===== src/rtl/mnisc_act_pkg.sv =====
// Shared definitions for the activation packing path.
// Holds the code width, the packer state encoding and the act_bits helpers
// used by act_row_packer and act_code_slicer.
package mnisc_act_pkg;

  // Every activation is cut into codes of this many bits.
  localparam int unsigned CODE_W = 2;

  // Packer states. Plain localparams keep the encoding visible to older tools.
  typedef logic [1:0] apk_state_e;
  localparam apk_state_e ST_IDLE  = 2'd0;
  localparam apk_state_e ST_RUN   = 2'd1;
  localparam apk_state_e ST_DRAIN = 2'd2;
  localparam apk_state_e ST_DONE  = 2'd3;

  // Only these widths give a slice count that is a power of two dividing a beat.
  function automatic logic act_bits_legal(input logic [7:0] bits);
    return (bits == 8'd2) || (bits == 8'd4) || (bits == 8'd8) || (bits == 8'd16);
  endfunction

  // Number of 2-bit codes per element.
  function automatic logic [7:0] act_slices(input logic [7:0] bits);
    return bits >> 1;
  endfunction

endpackage


===== src/rtl/act_code_slicer.sv =====
// Combinational slicer: places the low 2*S bits of one element at code position
// code_cnt of a beat, LSB slice first.
// Ports:
//   elem_i      element to slice (only the low 2*slices_i bits are used)
//   slices_i    codes per element, S in {1,2,4,8}
//   code_cnt_i  first code position written by this element
//   wr_mask_o   bits of the beat written by this element
//   wr_data_o   element codes at their beat position, zero elsewhere
module act_code_slicer
  import mnisc_act_pkg::*;
#(
  parameter int unsigned OUT_W  = 128,
  parameter int unsigned ELEM_W = 16
) (
  input  logic [ELEM_W-1:0]                   elem_i,
  input  logic [3:0]                          slices_i,
  input  logic [$clog2(OUT_W/CODE_W)-1:0]     code_cnt_i,
  output logic [OUT_W-1:0]                    wr_mask_o,
  output logic [OUT_W-1:0]                    wr_data_o
);

  logic [ELEM_W-1:0] lane_mask;

  always_comb begin
    // Shifting all-ones left by 2*S clears the used lane; a shift of the full width
    // (S=8 with 16-bit elements) yields zero, so the inverse is all-ones as needed.
    lane_mask = ~({ELEM_W{1'b1}} << {slices_i, 1'b0});
    wr_mask_o = OUT_W'(lane_mask) << {code_cnt_i, 1'b0};
    wr_data_o = OUT_W'(elem_i & lane_mask) << {code_cnt_i, 1'b0};
  end

endmodule


===== src/rtl/act_row_packer.sv =====
// Activation row packer: slices a (y, x, ic) element stream into 2-bit codes and
// packs them into OUT_W-bit beats for the conv3x3 line buffer. Each input row ends
// on a beat boundary (zero padded) and beats carry row/frame-last tags.
// Ports:
//   clk, rst_n                 clock, asynchronous active-low reset
//   cfg_w_in_i/h_in_i/ic_i     frame geometry, latched on an accepted start
//   cfg_act_bits_i             element width in bits (2/4/8/16), latched on start
//   start_i                    begin a frame (only honoured when idle)
//   busy_o/done_o/cfg_err_o    status; done and cfg_err are single-cycle pulses
//   elem_data_i/valid_i/ready_o element stream
//   act_out_data_o/valid_o/ready_i packed beat stream, code k in bits [2k+1:2k]
//   act_out_row_last_o/frame_last_o beat tags
module act_row_packer
  import mnisc_act_pkg::*;
#(
  parameter int unsigned OUT_W  = 128,
  parameter int unsigned ELEM_W = 16,
  parameter int unsigned MAX_W  = 256,
  parameter int unsigned MAX_IC = 256
) (
  input  logic              clk,
  input  logic              rst_n,
  input  logic [15:0]       cfg_w_in_i,
  input  logic [15:0]       cfg_h_in_i,
  input  logic [15:0]       cfg_ic_i,
  input  logic [7:0]        cfg_act_bits_i,
  input  logic              start_i,
  output logic              busy_o,
  output logic              done_o,
  output logic              cfg_err_o,
  input  logic [ELEM_W-1:0] elem_data_i,
  input  logic              elem_valid_i,
  output logic              elem_ready_o,
  output logic [OUT_W-1:0]  act_out_data_o,
  output logic              act_out_valid_o,
  input  logic              act_out_ready_i,
  output logic              act_out_row_last_o,
  output logic              act_out_frame_last_o
);

  localparam int unsigned CodesPerBeat = OUT_W / CODE_W;
  localparam int unsigned CntW         = $clog2(CodesPerBeat);
  localparam int unsigned ElemCntW     = $clog2(MAX_W * MAX_IC) + 1;

  apk_state_e          state_q, state_d;
  logic [ElemCntW-1:0] row_len_q, row_len_d;
  logic [15:0]         h_q, h_d;
  logic [3:0]          s_q, s_d;
  logic [ElemCntW-1:0] elem_cnt_q, elem_cnt_d;
  logic [15:0]         row_cnt_q, row_cnt_d;
  logic [OUT_W-1:0]    pack_q, pack_d;
  logic [CntW-1:0]     code_cnt_q, code_cnt_d;
  logic                slot_valid_q, slot_valid_d;
  logic [OUT_W-1:0]    slot_data_q, slot_data_d;
  logic                slot_row_last_q, slot_row_last_d;
  logic                slot_frame_last_q, slot_frame_last_d;
  logic                cfg_err_q, cfg_err_d;

  logic [OUT_W-1:0] wr_mask, wr_data, merged;
  logic             elem_hs, row_end, frame_end, beat_full, beat_close, slot_drain;

  act_code_slicer #(
    .OUT_W  (OUT_W),
    .ELEM_W (ELEM_W)
  ) u_slicer (
    .elem_i     (elem_data_i),
    .slices_i   (s_q),
    .code_cnt_i (code_cnt_q),
    .wr_mask_o  (wr_mask),
    .wr_data_o  (wr_data)
  );

  always_comb begin
    merged     = (pack_q & ~wr_mask) | wr_data;
    row_end    = (elem_cnt_q == row_len_q - ElemCntW'(1));
    frame_end  = row_end && (row_cnt_q == h_q - 16'd1);
    beat_full  = ((CntW + 1)'(code_cnt_q) + (CntW + 1)'(s_q)) == (CntW + 1)'(CodesPerBeat);
    beat_close = beat_full || row_end;
    slot_drain = slot_valid_q && act_out_ready_i;
    // Stall only an element that would need the slot while it is still occupied.
    elem_ready_o = (state_q == ST_RUN) && !(beat_close && slot_valid_q && !act_out_ready_i);
    elem_hs      = elem_valid_i && elem_ready_o;
  end

  always_comb begin
    state_d           = state_q;
    row_len_d         = row_len_q;
    h_d               = h_q;
    s_d               = s_q;
    elem_cnt_d        = elem_cnt_q;
    row_cnt_d         = row_cnt_q;
    pack_d            = pack_q;
    code_cnt_d        = code_cnt_q;
    slot_valid_d      = slot_valid_q;
    slot_data_d       = slot_data_q;
    slot_row_last_d   = slot_row_last_q;
    slot_frame_last_d = slot_frame_last_q;
    cfg_err_d         = 1'b0;

    if (slot_drain) begin
      slot_valid_d = 1'b0;
    end

    case (state_q)
      ST_IDLE: begin
        if (start_i) begin
          if (!act_bits_legal(cfg_act_bits_i)) begin
            cfg_err_d = 1'b1;
          end else begin
            s_d        = 4'(act_slices(cfg_act_bits_i));
            h_d        = cfg_h_in_i;
            row_len_d  = ElemCntW'(cfg_w_in_i) * ElemCntW'(cfg_ic_i);
            elem_cnt_d = '0;
            row_cnt_d  = '0;
            pack_d     = '0;
            code_cnt_d = '0;
            if ((cfg_w_in_i == 16'd0) || (cfg_h_in_i == 16'd0) || (cfg_ic_i == 16'd0)) begin
              state_d = ST_DONE;
            end else begin
              state_d = ST_RUN;
            end
          end
        end
      end

      ST_RUN: begin
        if (elem_hs) begin
          if (beat_close) begin
            // Load wins over the drain above when both happen in one cycle.
            slot_valid_d      = 1'b1;
            slot_data_d       = merged;
            slot_row_last_d   = row_end;
            slot_frame_last_d = frame_end;
            pack_d            = '0;
            code_cnt_d        = '0;
          end else begin
            pack_d     = merged;
            code_cnt_d = code_cnt_q + CntW'(s_q);
          end
          if (row_end) begin
            elem_cnt_d = '0;
            row_cnt_d  = row_cnt_q + 16'd1;
            if (frame_end) begin
              state_d = ST_DRAIN;
            end
          end else begin
            elem_cnt_d = elem_cnt_q + ElemCntW'(1);
          end
        end
      end

      ST_DRAIN: begin
        if (slot_drain && slot_frame_last_q) begin
          state_d = ST_DONE;
        end
      end

      ST_DONE: begin
        state_d = ST_IDLE;
      end

      default: begin
        state_d = ST_IDLE;
      end
    endcase
  end

  always_ff @(posedge clk or negedge rst_n) begin
    if (!rst_n) begin
      state_q           <= ST_IDLE;
      row_len_q         <= '0;
      h_q               <= '0;
      s_q               <= '0;
      elem_cnt_q        <= '0;
      row_cnt_q         <= '0;
      pack_q            <= '0;
      code_cnt_q        <= '0;
      slot_valid_q      <= 1'b0;
      slot_data_q       <= '0;
      slot_row_last_q   <= 1'b0;
      slot_frame_last_q <= 1'b0;
      cfg_err_q         <= 1'b0;
    end else begin
      state_q           <= state_d;
      row_len_q         <= row_len_d;
      h_q               <= h_d;
      s_q               <= s_d;
      elem_cnt_q        <= elem_cnt_d;
      row_cnt_q         <= row_cnt_d;
      pack_q            <= pack_d;
      code_cnt_q        <= code_cnt_d;
      slot_valid_q      <= slot_valid_d;
      slot_data_q       <= slot_data_d;
      slot_row_last_q   <= slot_row_last_d;
      slot_frame_last_q <= slot_frame_last_d;
      cfg_err_q         <= cfg_err_d;
    end
  end

  assign busy_o               = (state_q != ST_IDLE);
  assign done_o               = (state_q == ST_DONE);
  assign cfg_err_o            = cfg_err_q;
  assign act_out_valid_o      = slot_valid_q;
  assign act_out_data_o       = slot_data_q;
  assign act_out_row_last_o   = slot_row_last_q;
  assign act_out_frame_last_o = slot_frame_last_q;

endmodule


===== config.mk =====
export PLATFORM = asap7
export DESIGN_NAME = act_row_packer
export DESIGN_NICKNAME = d
export VERILOG_FILES = /design/src/rtl/mnisc_act_pkg.sv /design/src/rtl/act_code_slicer.sv /design/src/rtl/act_row_packer.sv
export SDC_FILE = /design/constraint.sdc
export NUM_CORES = 1
export LEC_CHECK = 0
export BUFFER_PORTS_ARGS = -buffer_cell BUFx2_ASAP7_75t_R
export CAP_MARGIN = 25
export CORE_AREA = 1 1 26.2 26.4
export CORNER = WC
export CTS_BUF_LIST = BUFx16f_ASAP7_75t_R
export DETAILED_ROUTE_END_ITERATION = 16
export DIE_AREA = 0 0 27.2 27.4
export PLACE_DENSITY = 0.8
export SYNTH_ARGS = -nofsm -noshare
export SYNTH_HDL_FRONTEND = slang
export SYNTH_HIERARCHICAL = 1
export SYNTH_MINIMUM_KEEP_SIZE = 0
export SYNTH_SLANG_ARGS = --single-unit

===== constraint.sdc =====
# times in ps, capacitances in fF
create_clock -name clk -period 1660 [get_ports clk]
set_clock_uncertainty 5 [all_clocks]
set_input_delay 83 -clock clk [delete_from_list [all_inputs] [get_ports clk]]
set_output_delay 83 -clock clk [all_outputs]
set_load 3 [all_outputs]

; After elaboration in Yosys (flattened, before gate mapping)
; Cells that the tools add are included.
[totals]
ram_bits = 0
reg_bits = 338
latchBits = 0
n_memories = 0
rom_bits = 0
in_bits = 77
word_cells = 105
[classes]
mul = 1
mux = 35
add_sub_neg = 6
bitwise = 5
div = 0
shift = 3
order_cmp = 0
n_reduce_logical = 26
eq_ne = 16
[ops]
columns = operator, count
row1 = $mux 128, 4
row2 = $pmux 128 s2, 1
row3 = $and 128x128->128, 1
row4 = $not 128->128, 1
row5 = $or 128x128->128, 1
row6 = $shl 128x7->128, 1
row7 = $shl 16x7->128, 1
row8 = $mux 17, 4
row9 = $mux 16, 4
row10 = $logic_not 16->1, 3
row11 = $pmux 17 s2, 1
row12 = $pmux 16 s2, 1
row13 = $mux 6, 4
row14 = $add 17x1->17 const B, 1
row15 = $eq 17x17->1, 1
row16 = $mul 16x16->17, 1
row17 = $sub 17x1->17 const B, 1
row18 = $add 16x1->16 const B, 1
row19 = $and 16x16->16, 1
row20 = $eq 16x16->1, 1
row21 = $not 16->16, 1
row22 = $shl 16x5->16 const A, 1
row23 = $sub 16x1->16 const B, 1
row24 = $mux 2, 7
row25 = other kinds (22), 48

; Logic depth before layout (Yosys ltp)
; Gate-level depths: netlist (run 1).
[logic_depth]
word_depth = 10
ltp_mapped = 24
mapped_depth_nobuf = 21

; Modules after synthesis
; The synthesis (run 1) kept the hierarchy.
[modules_own_cells]
columns = mod, seq_area_each_um2, area_per_inst_um2, n_inst, cells_per_inst
row1 = act_row_packer, 128.129, 327.715, 1, 2387
row2 = act_code_slicer, 0.000, 61.076, 1, 642

; Least setup slack after synthesis (run 1)
; OpenSTA, ideal clock, no wires.
[synth_timing]
kind = input -> register
from = input cfg_ic_i[1]
to = register row_len_q[16]
setup_ps = 34.3
arrival_ps = 1190.2
n_path_buf = 2
cell_stages = 20
slack_ps = 430.6
required_ps = 1620.7
path_cell_list = BUFx2 > BUFx2 > AND2x2 > FAx1 > XOR2x2 > AND2x2 > FAx1 > XOR2x2 > FAx1 > MAJx2 > INVx1 > FAx1 > MAJx2 > OA221x2 > OR3x1 > OA211x2 > MAJx2 > MAJx2 > XNOR2x2 > OA21x2
[synth_between]
elab_chain_len = 1
[synth_rtl]
columns = element, line
row1 = start: declaration, act_row_packer.sv:25  ; input logic [15:0] cfg_ic_i,
row2 = $mul 16x16->17, act_row_packer.sv:112  ; row_len_d = ElemCntW'(cfg_w_in_i) * ElemCntW'(cfg_ic_i);
row3 = end signal: assignment, act_row_packer.sv:185  ; row_len_q <= row_len_d;
row4 = end: declaration, act_row_packer.sv:46  ; logic [ElemCntW-1:0] row_len_q, row_len_d;
; No other way between the ends.
; A chain may end at the register's enable or synchronous reset.

; Final worst setup path (run 1)
[layout_timing]
from = input cfg_w_in_i[0]
to = register row_len_q[16]
[layout_between]
elab_chain_len = 1
[layout_rtl]
columns = element, line
row1 = start: declaration, act_row_packer.sv:23  ; input logic [15:0] cfg_w_in_i,
row2 = $mul 16x16->17, act_row_packer.sv:112
; No other way between the ends.

==> metrics.md, run 1 <==
| Metric | Value |
|---|---|
| Status | `completed` |
| # setup viols final | `0` |
| Gpl congestion | `0.661` |
| CTS buffer count | `21` |
| Total core area | `632 µm²` |
| Area Growth Syn to Fin | `5.49%` |
| Leakage power total | `about 4600 nW` |
| Max FO, Critical Path | `23` |
| Pwr per Cell Area | `2100 mW/mm²` |
| Die Width | `27.2 µm` |
| Vias | `29100` |
| Critical Path RT | `1724 ps` |
| Pins Over Slew Limit | `0` |
| RR Startpoint | `code_cnt_q[0]` |
| Hold_sp | `cfg_h_in_i[12]` |
| Post-Place Worst Slack | `approximately 330 ps` |
| Top FF cell, synth | `DFFASRHQNx1` |
| Synth area leaders | `DFFASRHQNx1, AND2x2, BUFx2, INVx1, OA21x2` |
| Clock Power Share | `0.164` |
| Most common cell in the netlist | `INVx1` |
| Yosys top cell area share | `0.330` |
| # clock sinks | `338` |
| DRT iter0 DRCs | `907` |
| R2r worst-path depth | `14` |
| Post-synthesis async set-or-reset flop share | `1.00` |
| Root buffer cell | `BUFx16f` |
| Filler instances | `roughly 3300` |
| Post-synthesis sequential area ratio | `0.330` |
| Combinational power share | `0.638` |
| Routed Antenna Nets | `0` |
| Critical Path AT | `1301 ps` |
| CTS tree | `built` |
| Avg WL per Cell | `about 2.7 µm` |
| Clk buf depth | `3` |
| Clk slew on worst S/H paths | `~24 ps` |
| Cell Int Power | `between 400 and 500 µW` |
| Fin Setup TNS | `0 ps` |
| Crit. End Element | `flip-flop` |
| Final WS setup | `between 400 and 500 ps` |
| Sequential power share | `0.197` |
| Worst Setup SP | `cfg_w_in_i[0]` |
| Diode count | `0` |
| Post_cts resized | `0` |
| Sw frac | `0.446` |
| Detailed Routing Iterations Pass 1 | `4` |
| Fraction of layout cells with a size suffix above 1 | `0.345` |
| Period utilization | `0.745` |
| # port buffers | `211` |
| Sw power | `between 300 and 400 µW` |
| Die ar. | `745 µm²` |
| Worst Setup Start Kind | `primary input` |
| Max Cap Viol | `0` |
| Final Net Count | `3458` |
| Remaining DRCs | `0` |
| Max Freq | `809 MHz` |
| Slew @ Worst Pin | `roughly 310 ps` |
| Largest area contributor in the netlist | `DFFASRHQNx1` |
| HPWL after DPL | `7030 µm` |
| Num ports | `212` |
| Worst Hold Class | `primary input to flip-flop` |
| CP Class | `primary input to flip-flop` |
| Commonest cells post-synth | `INVx1, DFFASRHQNx1, BUFx2, AND2x2, OA21x2` |
| Crit path time final | `1237 ps` |
| CTS H-Tree Depth | `1` |
| Setup repair bufs after CTS | `0` |
| Gr usage total | `0.148` |
| Clk Latency, worst-skew pair | `106 ps` |
| Routed vias/inst | `8.24` |
| First-pass GRT wire length | `14400 µm` |
| Die H | `27.4 µm` |
| WHS Path Cells | `2` |
| Hold Vio Cnt, Final | `0` |
| Vias in the first global route | `~26000` |
| Yosys Warn Count | `33` |
| Initial core utilization | `0.615` |
| Drt total wl | `9430 µm` |
| Overflow left after global routing | `0` |
| Slew headroom | `0.0265` |
| FP Rows | `93` |
| Worst IR Drop VDD | `~1.9 mV` |
| Hold_buf cts | `3` |
| Largest net degree at the start of global routing | `between 80 and 90` |
| Avg Cell Area, Syn | `0.128 µm²` |
| Distinct cell type count after synthesis | `47` |
| Flops & latches, synth | `338` |
| Synthesized area | `389 µm²` |
| Cell count after synthesis | `3029` |
| Worst reg2reg setup slack | `~560 ps` |
| Unrepaired setup endpoints after global routing | `false` |
==> path summary, 6_finish.rpt <==
kind                                 endpoint
setup / recovery                row_len_q[16]
hold / removal                        h_q[12]
setup reg to reg                  pack_q[104]
hold reg to reg                    pack_q[34]
max in group asynchronous        row_len_q[8]
min in group asynchronous  act_out_data_o[31]
==> stage by stage <==
step / total power, mW / instance area [µm²] / util / std cells / hold WS [ps]
after floorplan: 0.664 / 404 / - / 3366 / 49.8
after global placement: 0.705 / 402 / 0.636 / 3495 / 76.0
after detailed placement: 0.714 / 402 / 0.636 / 3495 / 76.5
after CTS: 0.855 / 410 / 0.649 / 3535 / 0.181
after global routing: 0.887 / 410 / 0.649 / 3535 / 2.16
final: 0.861 / 410 / 0.649 / 3535 / 5.23
==> critical path, cell delays in order <==
cell,delay (ps)
BUFx2,62
AND2x2,61
XNOR2x2,46
XNOR2x2,56
FAx1,91
OR3x1,59
INVx1,28
FAx1,108
XOR2x2,69
FAx1,147
INVx1,47
FAx1,53
MAJx2,57
OA221x2,60
OR3x1,43
OA211x2,62
MAJx2,46
MAJx2,44
XNOR2x2,44
OA21x2,29
==> power by group through the flow <==
stage	clock network (mW)	registers [mW]	logic, mW
final	0.141	0.170	0.550
after global routing	0.148	0.171	0.569
after CTS	0.142	0.169	0.543
after detailed placement	0	0.172	0.541
after global placement	0	0.172	0.533
after floorplan	0	0.166	0.498
==> layout by cell type, fill, tap and decap left out, types with 6 or more instances in the layout <==
| cell type | synthesis | layout |
|---|---|---|
| INVx1 | 446 | 445 |
| DFFASRHQNx1 | 338 | 338 |
| TIEHIx1 | 1 | 338 |
| AND2x2 | 280 | 280 |
| BUFx2 | 298 | 229 |
| OA21x2 | 189 | 189 |
| NOR2x1 | 164 | 164 |
| OA211x2 | 159 | 159 |
| AO21x1 | 138 | 138 |
| OR3x1 | 113 | 113 |
| XNOR2x2 | 99 | 99 |
| AO32x1 | 96 | 96 |
| FAx1 | 93 | 93 |
| AND3x1 | 89 | 89 |
| AOI21x1 | 78 | 78 |
| OAI22x1 | 63 | 63 |
| NAND2x1 | 52 | 52 |
| XOR2x2 | 48 | 48 |
| OR2x2 | 34 | 34 |
| AND4x1 | 25 | 25 |
| OR4x1 | 25 | 25 |
| OAI21x1 | 25 | 25 |
| BUFx16f | 0 | 21 |
| AND5x1 | 20 | 20 |
| MAJx2 | 16 | 16 |
| AOI211x1 | 14 | 14 |
| OR5x1 | 12 | 12 |
| AO221x1 | 11 | 11 |
| INVx2 | 0 | 10 |
| AO22x1 | 10 | 10 |
| AO31x2 | 7 | 7 |
| OA221x2 | 7 | 7 |
| BUFx3 | 27 | 6 |
==> state kept, by name, summed over array words and instances (netlist names), 4 cells and up <==
signal          cells
act_out_data_o    128
code_cnt_q          6
elem_cnt_q         17
h_q                16
pack_q            128
row_cnt_q          16
row_len_q          17
s_q                 4
==> logic make-up (layout without fill, tap and decap cells) <==
kind of cell	after synthesis	in the layout	share of synthesized area
AOI/OAI and AO/OA	822	822	0.246
xor gates and xnor gates	147	147	0.0606
adders and majority gates	109	109	0.0542
buffers and inverters	786	722	0.117
DFF	338	338	0.330
other	1	338	0.000113
and+or+nand+nor	826	826	0.192
==> layout make-up <==
cell class                      count  area (µm²)  share of cell area
Timing Repair Buffer              239        17.7              0.0433
Multi-Input combinational cell   1904         215               0.524
Clock buffer                       21        6.74              0.0164
Sequential cell                   338         128               0.312
Tap cell                          233        6.79              0.0166
Inverter                          446        19.5              0.0476
Clock inverter                     16        1.46             0.00355
Tie cell                          338        14.8              0.0360
==> per-layer routing <==
| layer | vias up | track usage | routed length [µm] |
|---|---|---|---|
| M5 | 12 | 0.0426 | 472 |
| M2 | 16000 | 0.330 | 2750 |
| M3 | 2656 | 0.319 | 4880 |
| M1 | 10100 | - | - |
| M6 | 0 | 0 | 5 |
| M7 | - | 0 | 0 |
| M4 | 377 | 0.0318 | 1320 |
Power figures use the tool's default switching activity.
==> run 2: changes to the inputs <==
ABC_AREA = 1   (was unset)
CORE_AREA = 1 1 27.8 28   (was 1 1 26.2 26.4)
DIE_AREA = 0 0 28.8 29   (was 0 0 27.2 27.4)
PLACE_DENSITY = 0.76   (was 0.8)
clock period = 1086 ps   (was 1660 ps; I/O delays follow)
==> run 2 against run 1 <==
Effect of this change:
- hold slack better by 3.4 ps
- synthesized cell count up 3.3%
- first-iteration DRC count down 32%
- flip-flop and latch count unchanged
- combinational power up 15%
- sequential share of layout area down 2.0 points
- clock power up 62%
- wire length down 6.7%
- register-to-register slack worse by 440 ps
- worst setup slack worse by 340 ps
- utilization down 3.6 points
- largest cell class unchanged
==> metrics.md, run 2 <==
| Metric | Value |
|---|---|
| Status | `completed` |
| Synthesized area | `399 µm²` |
| Most common cell after layout, fill and taps aside | `INVx1` |
| Wl on M2 | `3060 µm` |
| Overflow left after global routing | `0` |
| Commonest non-fill, non-tap cells in the layout | `INVx1, DFFASRHQNx1, TIEHIx1, BUFx2, NOR2x1` |
| CTS buffer count | `22` |
| Fin Setup TNS | `0 ps` |
| Hold endpoint | `s_q[1]` |
| Initial core utilization | `0.558` |
| Yosys Warn Count | `33` |
| Critical Path RT | `1147 ps` |
| Hold Vio Cnt, Final | `0` |
| Crit path time final | `between 1000 and 1500 ps` |
| R2r endpoint | `act_out_data_o[98]` |
| Post-synthesis async set-or-reset flop share | `1.00` |
| Sw power | `480 µW` |
| Slew headroom | `0.174` |
| Sw frac | `0.438` |
| Die H | `29 µm` |
| Commonest cells post-synth | `INVx1, DFFASRHQNx1, NOR2x1, NAND2x1, OAI21x1` |
| Flops & latches, synth | `338` |
| Largest area contributor in the netlist | `DFFASRHQNx1` |
| Max FO, Critical Path | `13` |
| R2r worst-path depth | `18` |
| Synth area leaders | `DFFASRHQNx1, NOR2x1, OAI21x1, NAND2x1, INVx1` |
| CTS H-Tree Depth | `1` |
| Max incr delay on CP | `~130 ps` |
| Yosys top cell area share | `0.322` |
| Max Freq | `992 MHz` |
| Routed Antenna Nets | `0` |
| Routed vias/inst | `7.25` |
| CTS tree | `built` |
| Root buffer cell | `BUFx16f` |
| Sequential power share | `0.214` |
| Worst hold slack | `roughly 8.6 ps` |
| Distinct cell type count after synthesis | `46` |
| Vias | `28100` |
| Most common cell in the netlist | `INVx1` |
| Area Growth Syn to Fin | `9.91%` |
| RR Startpoint | `row_len_q[2]` |
| Post-synthesis sequential area ratio | `0.322` |
| Routed wl M3 | `approximately 4500 µm` |
| Combinational power share | `0.577` |
| Critical path's top delay family | `adder cells` |
| Avg WL per Cell | `2.27 µm` |
| Slew @ Worst Pin | `264 ps` |
| Cell count after synthesis | `approximately 3100` |
| Gpl congestion | `0.651` |
| Unrepaired setup endpoints after global routing | `false` |
| M4 WL | `1000 µm` |
| DRT iter0 DRCs | `616` |
| CP most frequent cell | `FAx1` |
| # setup viols final | `0` |
| Largest net degree at the start of global routing | `75` |
| Avg Cell Area, Syn | `around 0.13 µm²` |
| # port buffers | `around 210` |
| First-pass GRT wire length | `13600 µm` |
| Clk slew on worst S/H paths | `21 ps` |
| Clk Latency, worst-skew pair | `between 100 and 150 ps` |
| HPWL after DPL | `roughly 7000 µm` |
| Clock Power Share | `0.209` |
| Leakage power total | `5010 nW` |
| Crit path cell chain | `BUFx2 > AND2x2 > FAx1 > INVx1 > FAx1 > BUFx2 > XOR2x2 > AND2x2 > FAx1 > INVx1 > FAx1 > XOR2x2 > AOI21x1 > OAI21x1 > NAND2x1 > AO22x2 > OA21x2 > AOI21x1 > AO21x1 > INVx1 > OR3x1 > AO21x1 > OAI21x1` |
| Vias in the first global route | `25100` |
| Crit path depth | `23` |
| Worst reg2reg setup slack | `between 100 and 150 ps` |
| Gr usage total | `0.126` |
| Top FF cell, synth | `DFFASRHQNx1` |
| Cell Int Power | `611 µW` |
| Pins Over Slew Limit | `0` |
| Period utilization | `0.928` |
| Num ports | `212` |
| WHS Path Cells | `3` |
| Die Width | `28.8 µm` |
| Crit. End Element | `flip-flop` |
| Worst Setup Start Kind | `primary input` |
| Slowest stage cell, crit path | `FAx1` |
| Max Cap Viol | `0` |
| FP Rows | `roughly 100` |
| Fraction of layout cells with a size suffix above 1 | `0.240` |
| Final Net Count | `3788` |
| Hold_sp | `cfg_act_bits_i[2]` |
| Remaining DRCs | `0` |
| Clk buf depth | `3` |
| Detailed Routing Iterations Pass 1 | `4` |
| CP Class | `primary input to flip-flop` |
| Total core area | `714 µm²` |
| # clock sinks | `338` |
| Drt total wl | `8800 µm` |
| WP buf/inv | `5` |
| Pwr per Cell Area | `2500 mW/mm²` |
| Critical Path AT | `1068 ps` |
| Diode count | `0` |
| Worst Hold Class | `primary input to flip-flop` |
| Worst IR Drop VDD | `around 3.1 mV` |
| Die ar. | `between 800 and 900 µm²` |
## run 2: cell families (layout without fill, tap and decap cells)
kind of cell / count (synthesis) / count (layout) / share of synthesized area
adder cells (fa/ha/maj): 96 / 96 / 0.0486
flip-flops: 338 / 338 / 0.322
AND/OR/NAND/NOR: 951 / 951 / 0.223
buffers and inverters: 770 / 937 / 0.110
AO/OA/AOI/OAI: 842 / 842 / 0.244
other: 1 / 338 / 0.000110
XOR/XNOR: 131 / 131 / 0.0527
## run 2: how the worst max path moves through the flow
stage / from / end / slack [ps]
final: cfg_w_in_i[4] / row_len_q[16] / 78
after global routing: cfg_ic_i[5] / row_len_q[16] / 19
after CTS: cfg_ic_i[5] / row_len_q[16] / 75
after detailed placement: cfg_ic_i[5] / row_len_q[16] / -36
after global placement: cfg_w_in_i[4] / row_len_q[16] / -27
after floorplan: cfg_w_in_i[1] / row_len_q[16] / -23
## run 2: power by group through the flow
stage	combinational, mW	sequential, mW	clock [mW]
6_report	0.632	0.235	0.228
5_1_grt	0.666	0.236	0.239
4_1_cts	0.634	0.235	0.229
3_5_place_dp	0.632	0.239	0
3_3_place_gp	0.627	0.239	0
2_1_floorplan	0.539	0.233	0
## run 2: worst reg2reg max path: stages (launching register included)
cell         delay (ps)
DFFASRHQNx1         131
NAND2x2              55
NOR3x2               57
NAND3x2              60
NOR2x2               40
NAND2x2              36
OAI21x1              41
NAND2x2              30
INVx2                18
AOI21x1              21
NOR2x1               25
INVx1                22
OAI21x1              33
AOI21x1              36
AND3x4               77
INVx8                54
BUFx5               128
NOR2x1               29
AO21x1               28
## run 2: cell type report
| cell class | instances | area (µm²) |
|---|---|---|
| well taps | 248 | 7.23 |
| fillers | 3971 | 276 |
| flip-flops and latches | 338 | 128 |
| clock inverters | 16 | 1.49 |
| multi-input cells | 2020 | 227 |
| repair buffers | 368 | 28.7 |
| tie cells | 338 | 14.8 |
| clock buffers | 23 | 7.38 |
| inverters | 530 | 23.6 |
## run 2: timing repair
| item | in CTS | in global routing |
|---|---|---|
| hold endpoints to repair | 86 | 0 |
| hold buffers | 28 | 0 |
| setup buffers | 0 | 0 |
## run 2: routing by layer
| metal | part of all wire | track usage |
|---|---|---|
| M3 | 0.51 | 0.265 |
| M6 | 0 | 0 |
| M2 | 0.35 | 0.302 |
| M7 | 0 | 0 |
| M4 | 0.11 | 0.0239 |
| M5 | 0.032 | 0.0249 |
## run 2: stage by stage
| step | instances | setup slack, ps | utilization | power (mW) | area, µm² |
|---|---|---|---|---|---|
| finish | 3881 | 78.4 | 0.613 | 1.10 | 438 |
| CTS | 3881 | 75.4 | 0.613 | 1.10 | 438 |
| floorplan | 3466 | -22.8 | - | 0.772 | 414 |
| detailed placement | 3814 | -35.9 | 0.598 | 0.871 | 427 |
| global placement | 3814 | -26.8 | 0.598 | 0.865 | 427 |
| global route | 3881 | 19.5 | 0.613 | 1.14 | 438 |
==> run 3: changes to the inputs <==
BUFFER_PORTS_ARGS = -buffer_cell BUFx4_ASAP7_75t_R   (was -buffer_cell BUFx2_ASAP7_75t_R)
==> run 3 against run 2 <==
Effect of this change:
- cell area rose by 0.92%
- combinational power grew 1%
- critical path depth rose by 1
- largest power group unchanged
==> metrics.md, run 3 (synthesized netlist as in run 2, its figures left out) <==
| Metric | Value |
|---|---|
| Max Cap Viol | `0` |
| Worst Setup SP | `cfg_ic_i[2]` |
| CP most frequent cell | `INVx1` |
| DRT iter0 DRCs | `611` |
| Overflow left after global routing | `0` |
| RR Startpoint | `row_len_q[1]` |
| Wl on M2 | `between 3000 and 4000 µm` |
| Gpl congestion | `0.637` |
| Avg WL per Cell | `2.31 µm` |
| Design Area, Final | `442 µm²` |
| Hold Vio Cnt, Final | `0` |
| First-pass GRT wire length | `13800 µm` |
| Max FO, Critical Path | `10` |
| M4 WL | `approximately 940 µm` |
| Detailed Routing Iterations Pass 1 | `5` |
| Hold_buf cts | `17` |
| Die ar. | `~840 µm²` |
| Overall Power | `about 1.1 mW` |
| Slowest stage cell, crit path | `FAx1` |
| Die Width | `28.8 µm` |
| Slew @ Worst Pin | `260 ps` |
| Fin Setup TNS | `0 ps` |
| Pins Over Slew Limit | `0` |
| End of the critical path | `row_len_q[16]` |
| Worst Setup Start Kind | `primary input` |
| Routed vias/inst | `7.22` |
| Period utilization | `0.943` |
| Sequential power share | `0.215` |
| R2r worst-path depth | `17` |
| Root buffer cell | `BUFx16f` |
| Vias | `27900` |
| Routed Antenna Nets | `0` |
| Die H | `29 µm` |
| Total core area | `714 µm²` |
| Worst reg2reg setup slack | `around 120 ps` |
| Num ports | `212` |
| FP Rows | `99` |
| Clock Power Share | `0.202` |
| Area Growth Syn to Fin | `10.9%` |
| Slew headroom | `0.188` |
| Diode count | `0` |
| Max Freq | `976 MHz` |
| Sw frac | `0.440` |
| Drt total wl | `slightly below 9000 µm` |
| Clk slew on worst S/H paths | `around 25 ps` |
| # port buffers | `211` |
| Status | `completed` |
| CTS buffer count | `21` |
| Critical Path RT | `1148 ps` |
| CP Class | `primary input to flip-flop` |
| Vias in the first global route | `25100` |
| Fraction of layout cells with a size suffix above 1 | `0.236` |
| Worst IR Drop VDD | `3.34 mV` |
| Remaining DRCs | `0` |
| Largest net degree at the start of global routing | `between 70 and 80` |
| # setup viols final | `0` |
| Pwr per Cell Area | `2480 mW/mm²` |
| DP Area | `432 µm²` |
| Commonest non-fill, non-tap cells in the layout | `INVx1, DFFASRHQNx1, TIEHIx1, NOR2x1, NAND2x1` |
| CTS H-Tree Depth | `1` |
| Crit path time final | `just over 1000 ps` |
| Cell Int Power | `608 µW` |
| Gr usage total | `0.128` |
| Unrepaired setup endpoints after global routing | `false` |
| HPWL after DPL | `7070 µm` |
| Crit path cell chain | `BUFx4 > BUFx2 > AND2x2 > FAx1 > INVx1 > FAx1 > INVx1 > FAx1 > INVx1 > FAx1 > INVx1 > FAx1 > INVx1 > FAx1 > AND2x2 > NOR2x1 > INVx1 > OA21x2 > AOI21x1 > AO21x1 > INVx1 > OR3x1 > AO21x1 > OAI21x1` |
| Final Net Count | `about 3800` |
| Utilization after layout | `0.619` |
| # clock sinks | `approximately 340` |
| Worst Hold Class | `primary input to asynchronous set/reset pin` |
| Initial core utilization | `0.558` |
| Leakage power total | `5220 nW` |
| Routed wl M3 | `approximately 4600 µm` |
| Combinational power share | `0.583` |
| Setup repair bufs after CTS | `0` |
| R2r endpoint | `pack_q[39]` |
| Clk buf depth | `3` |
| Most common cell after layout, fill and taps aside | `INVx1` |
| Crit. End Element | `flip-flop` |
| Clk Latency, worst-skew pair | `roughly 110 ps` |
| Critical Path AT | `1086 ps` |
| Max incr delay on CP | `126 ps` |
| CTS tree | `built` |
| Sw power | `around 480 µW` |
## run 3: cell count changes in the layout (fill, tap and decap cells not counted), moves of 2 or more
cell | previous run | this run
BUFx16f | 23 | 21
BUFx2 | 322 | 93
BUFx3 | 24 | 26
BUFx4 | 0 | 210
BUFx5 | 4 | 8
BUFx6f | 16 | 8
INVx2 | 13 | 11
INVx4 | 2 | 4
INVx5 | 1 | 3
## run 3: layer usage
layer / global-route usage / vias to the layer above / share of wire
M6: 0 / 2 / 0
M2: 0.300 / 15700 / 0.35
M3: 0.271 / 1731 / 0.51
M7: 0.00128 / - / 0.0011
M5: 0.0287 / 2 / 0.036
M4: 0.0232 / 213 / 0.11
M1: - / 10300 / -
## run 3: power by group through the flow
stage	Sequential (mW)	Clock, mW	Combinational, mW
floorplan	0.233	0	0.539
global placement	0.239	0	0.633
detailed placement	0.239	0	0.640
CTS	0.235	0.223	0.642
global route	0.236	0.231	0.673
finish	0.235	0.222	0.639
## run 3: cell type report
class / instances / area [µm²]
repair buffers: 347 / 33.0
well taps: 248 / 7.23
fillers: 4025 / 272
clock buffers: 21 / 6.74
clock inverters: 17 / 1.85
multi-input cells: 2020 / 227
inverters: 530 / 23.6
tie cells: 338 / 14.8
flip-flops and latches: 338 / 128
## run 3: per-stage QoR
step / worst slack, ps / hold WS [ps] / std cells
global route: 1.54 / 6.37 / 3859
CTS: 59.1 / 0.797 / 3858
global placement: -31.9 / 58.0 / 3803
detailed placement: -52.6 / 60.0 / 3803
finish: 61.5 / 6.16 / 3859
floorplan: -22.8 / 21.1 / 3466
## run 3: worst min-delay path by stage
| stage | start | endpoint | slack, ps |
|---|---|---|---|
| after floorplan | rst_n | act_out_data_o[0] | 21 |
| after global placement | rst_n | act_out_data_o[22] | 58 |
| after detailed placement | rst_n | act_out_data_o[23] | 60 |
| after CTS | cfg_h_in_i[8] | h_q[8] | 0.8 |
| after global routing | cfg_h_in_i[2] | h_q[2] | 6 |
| final | rst_n | act_out_data_o[89] | 6 |
## run 3: worst max-delay path: cells and delay by family
family | cells | cell delay [ps]
buf+inv | 9 | 274
fa+ha+maj | 6 | 452
compound gates | 5 | 144
simple gates | 4 | 156
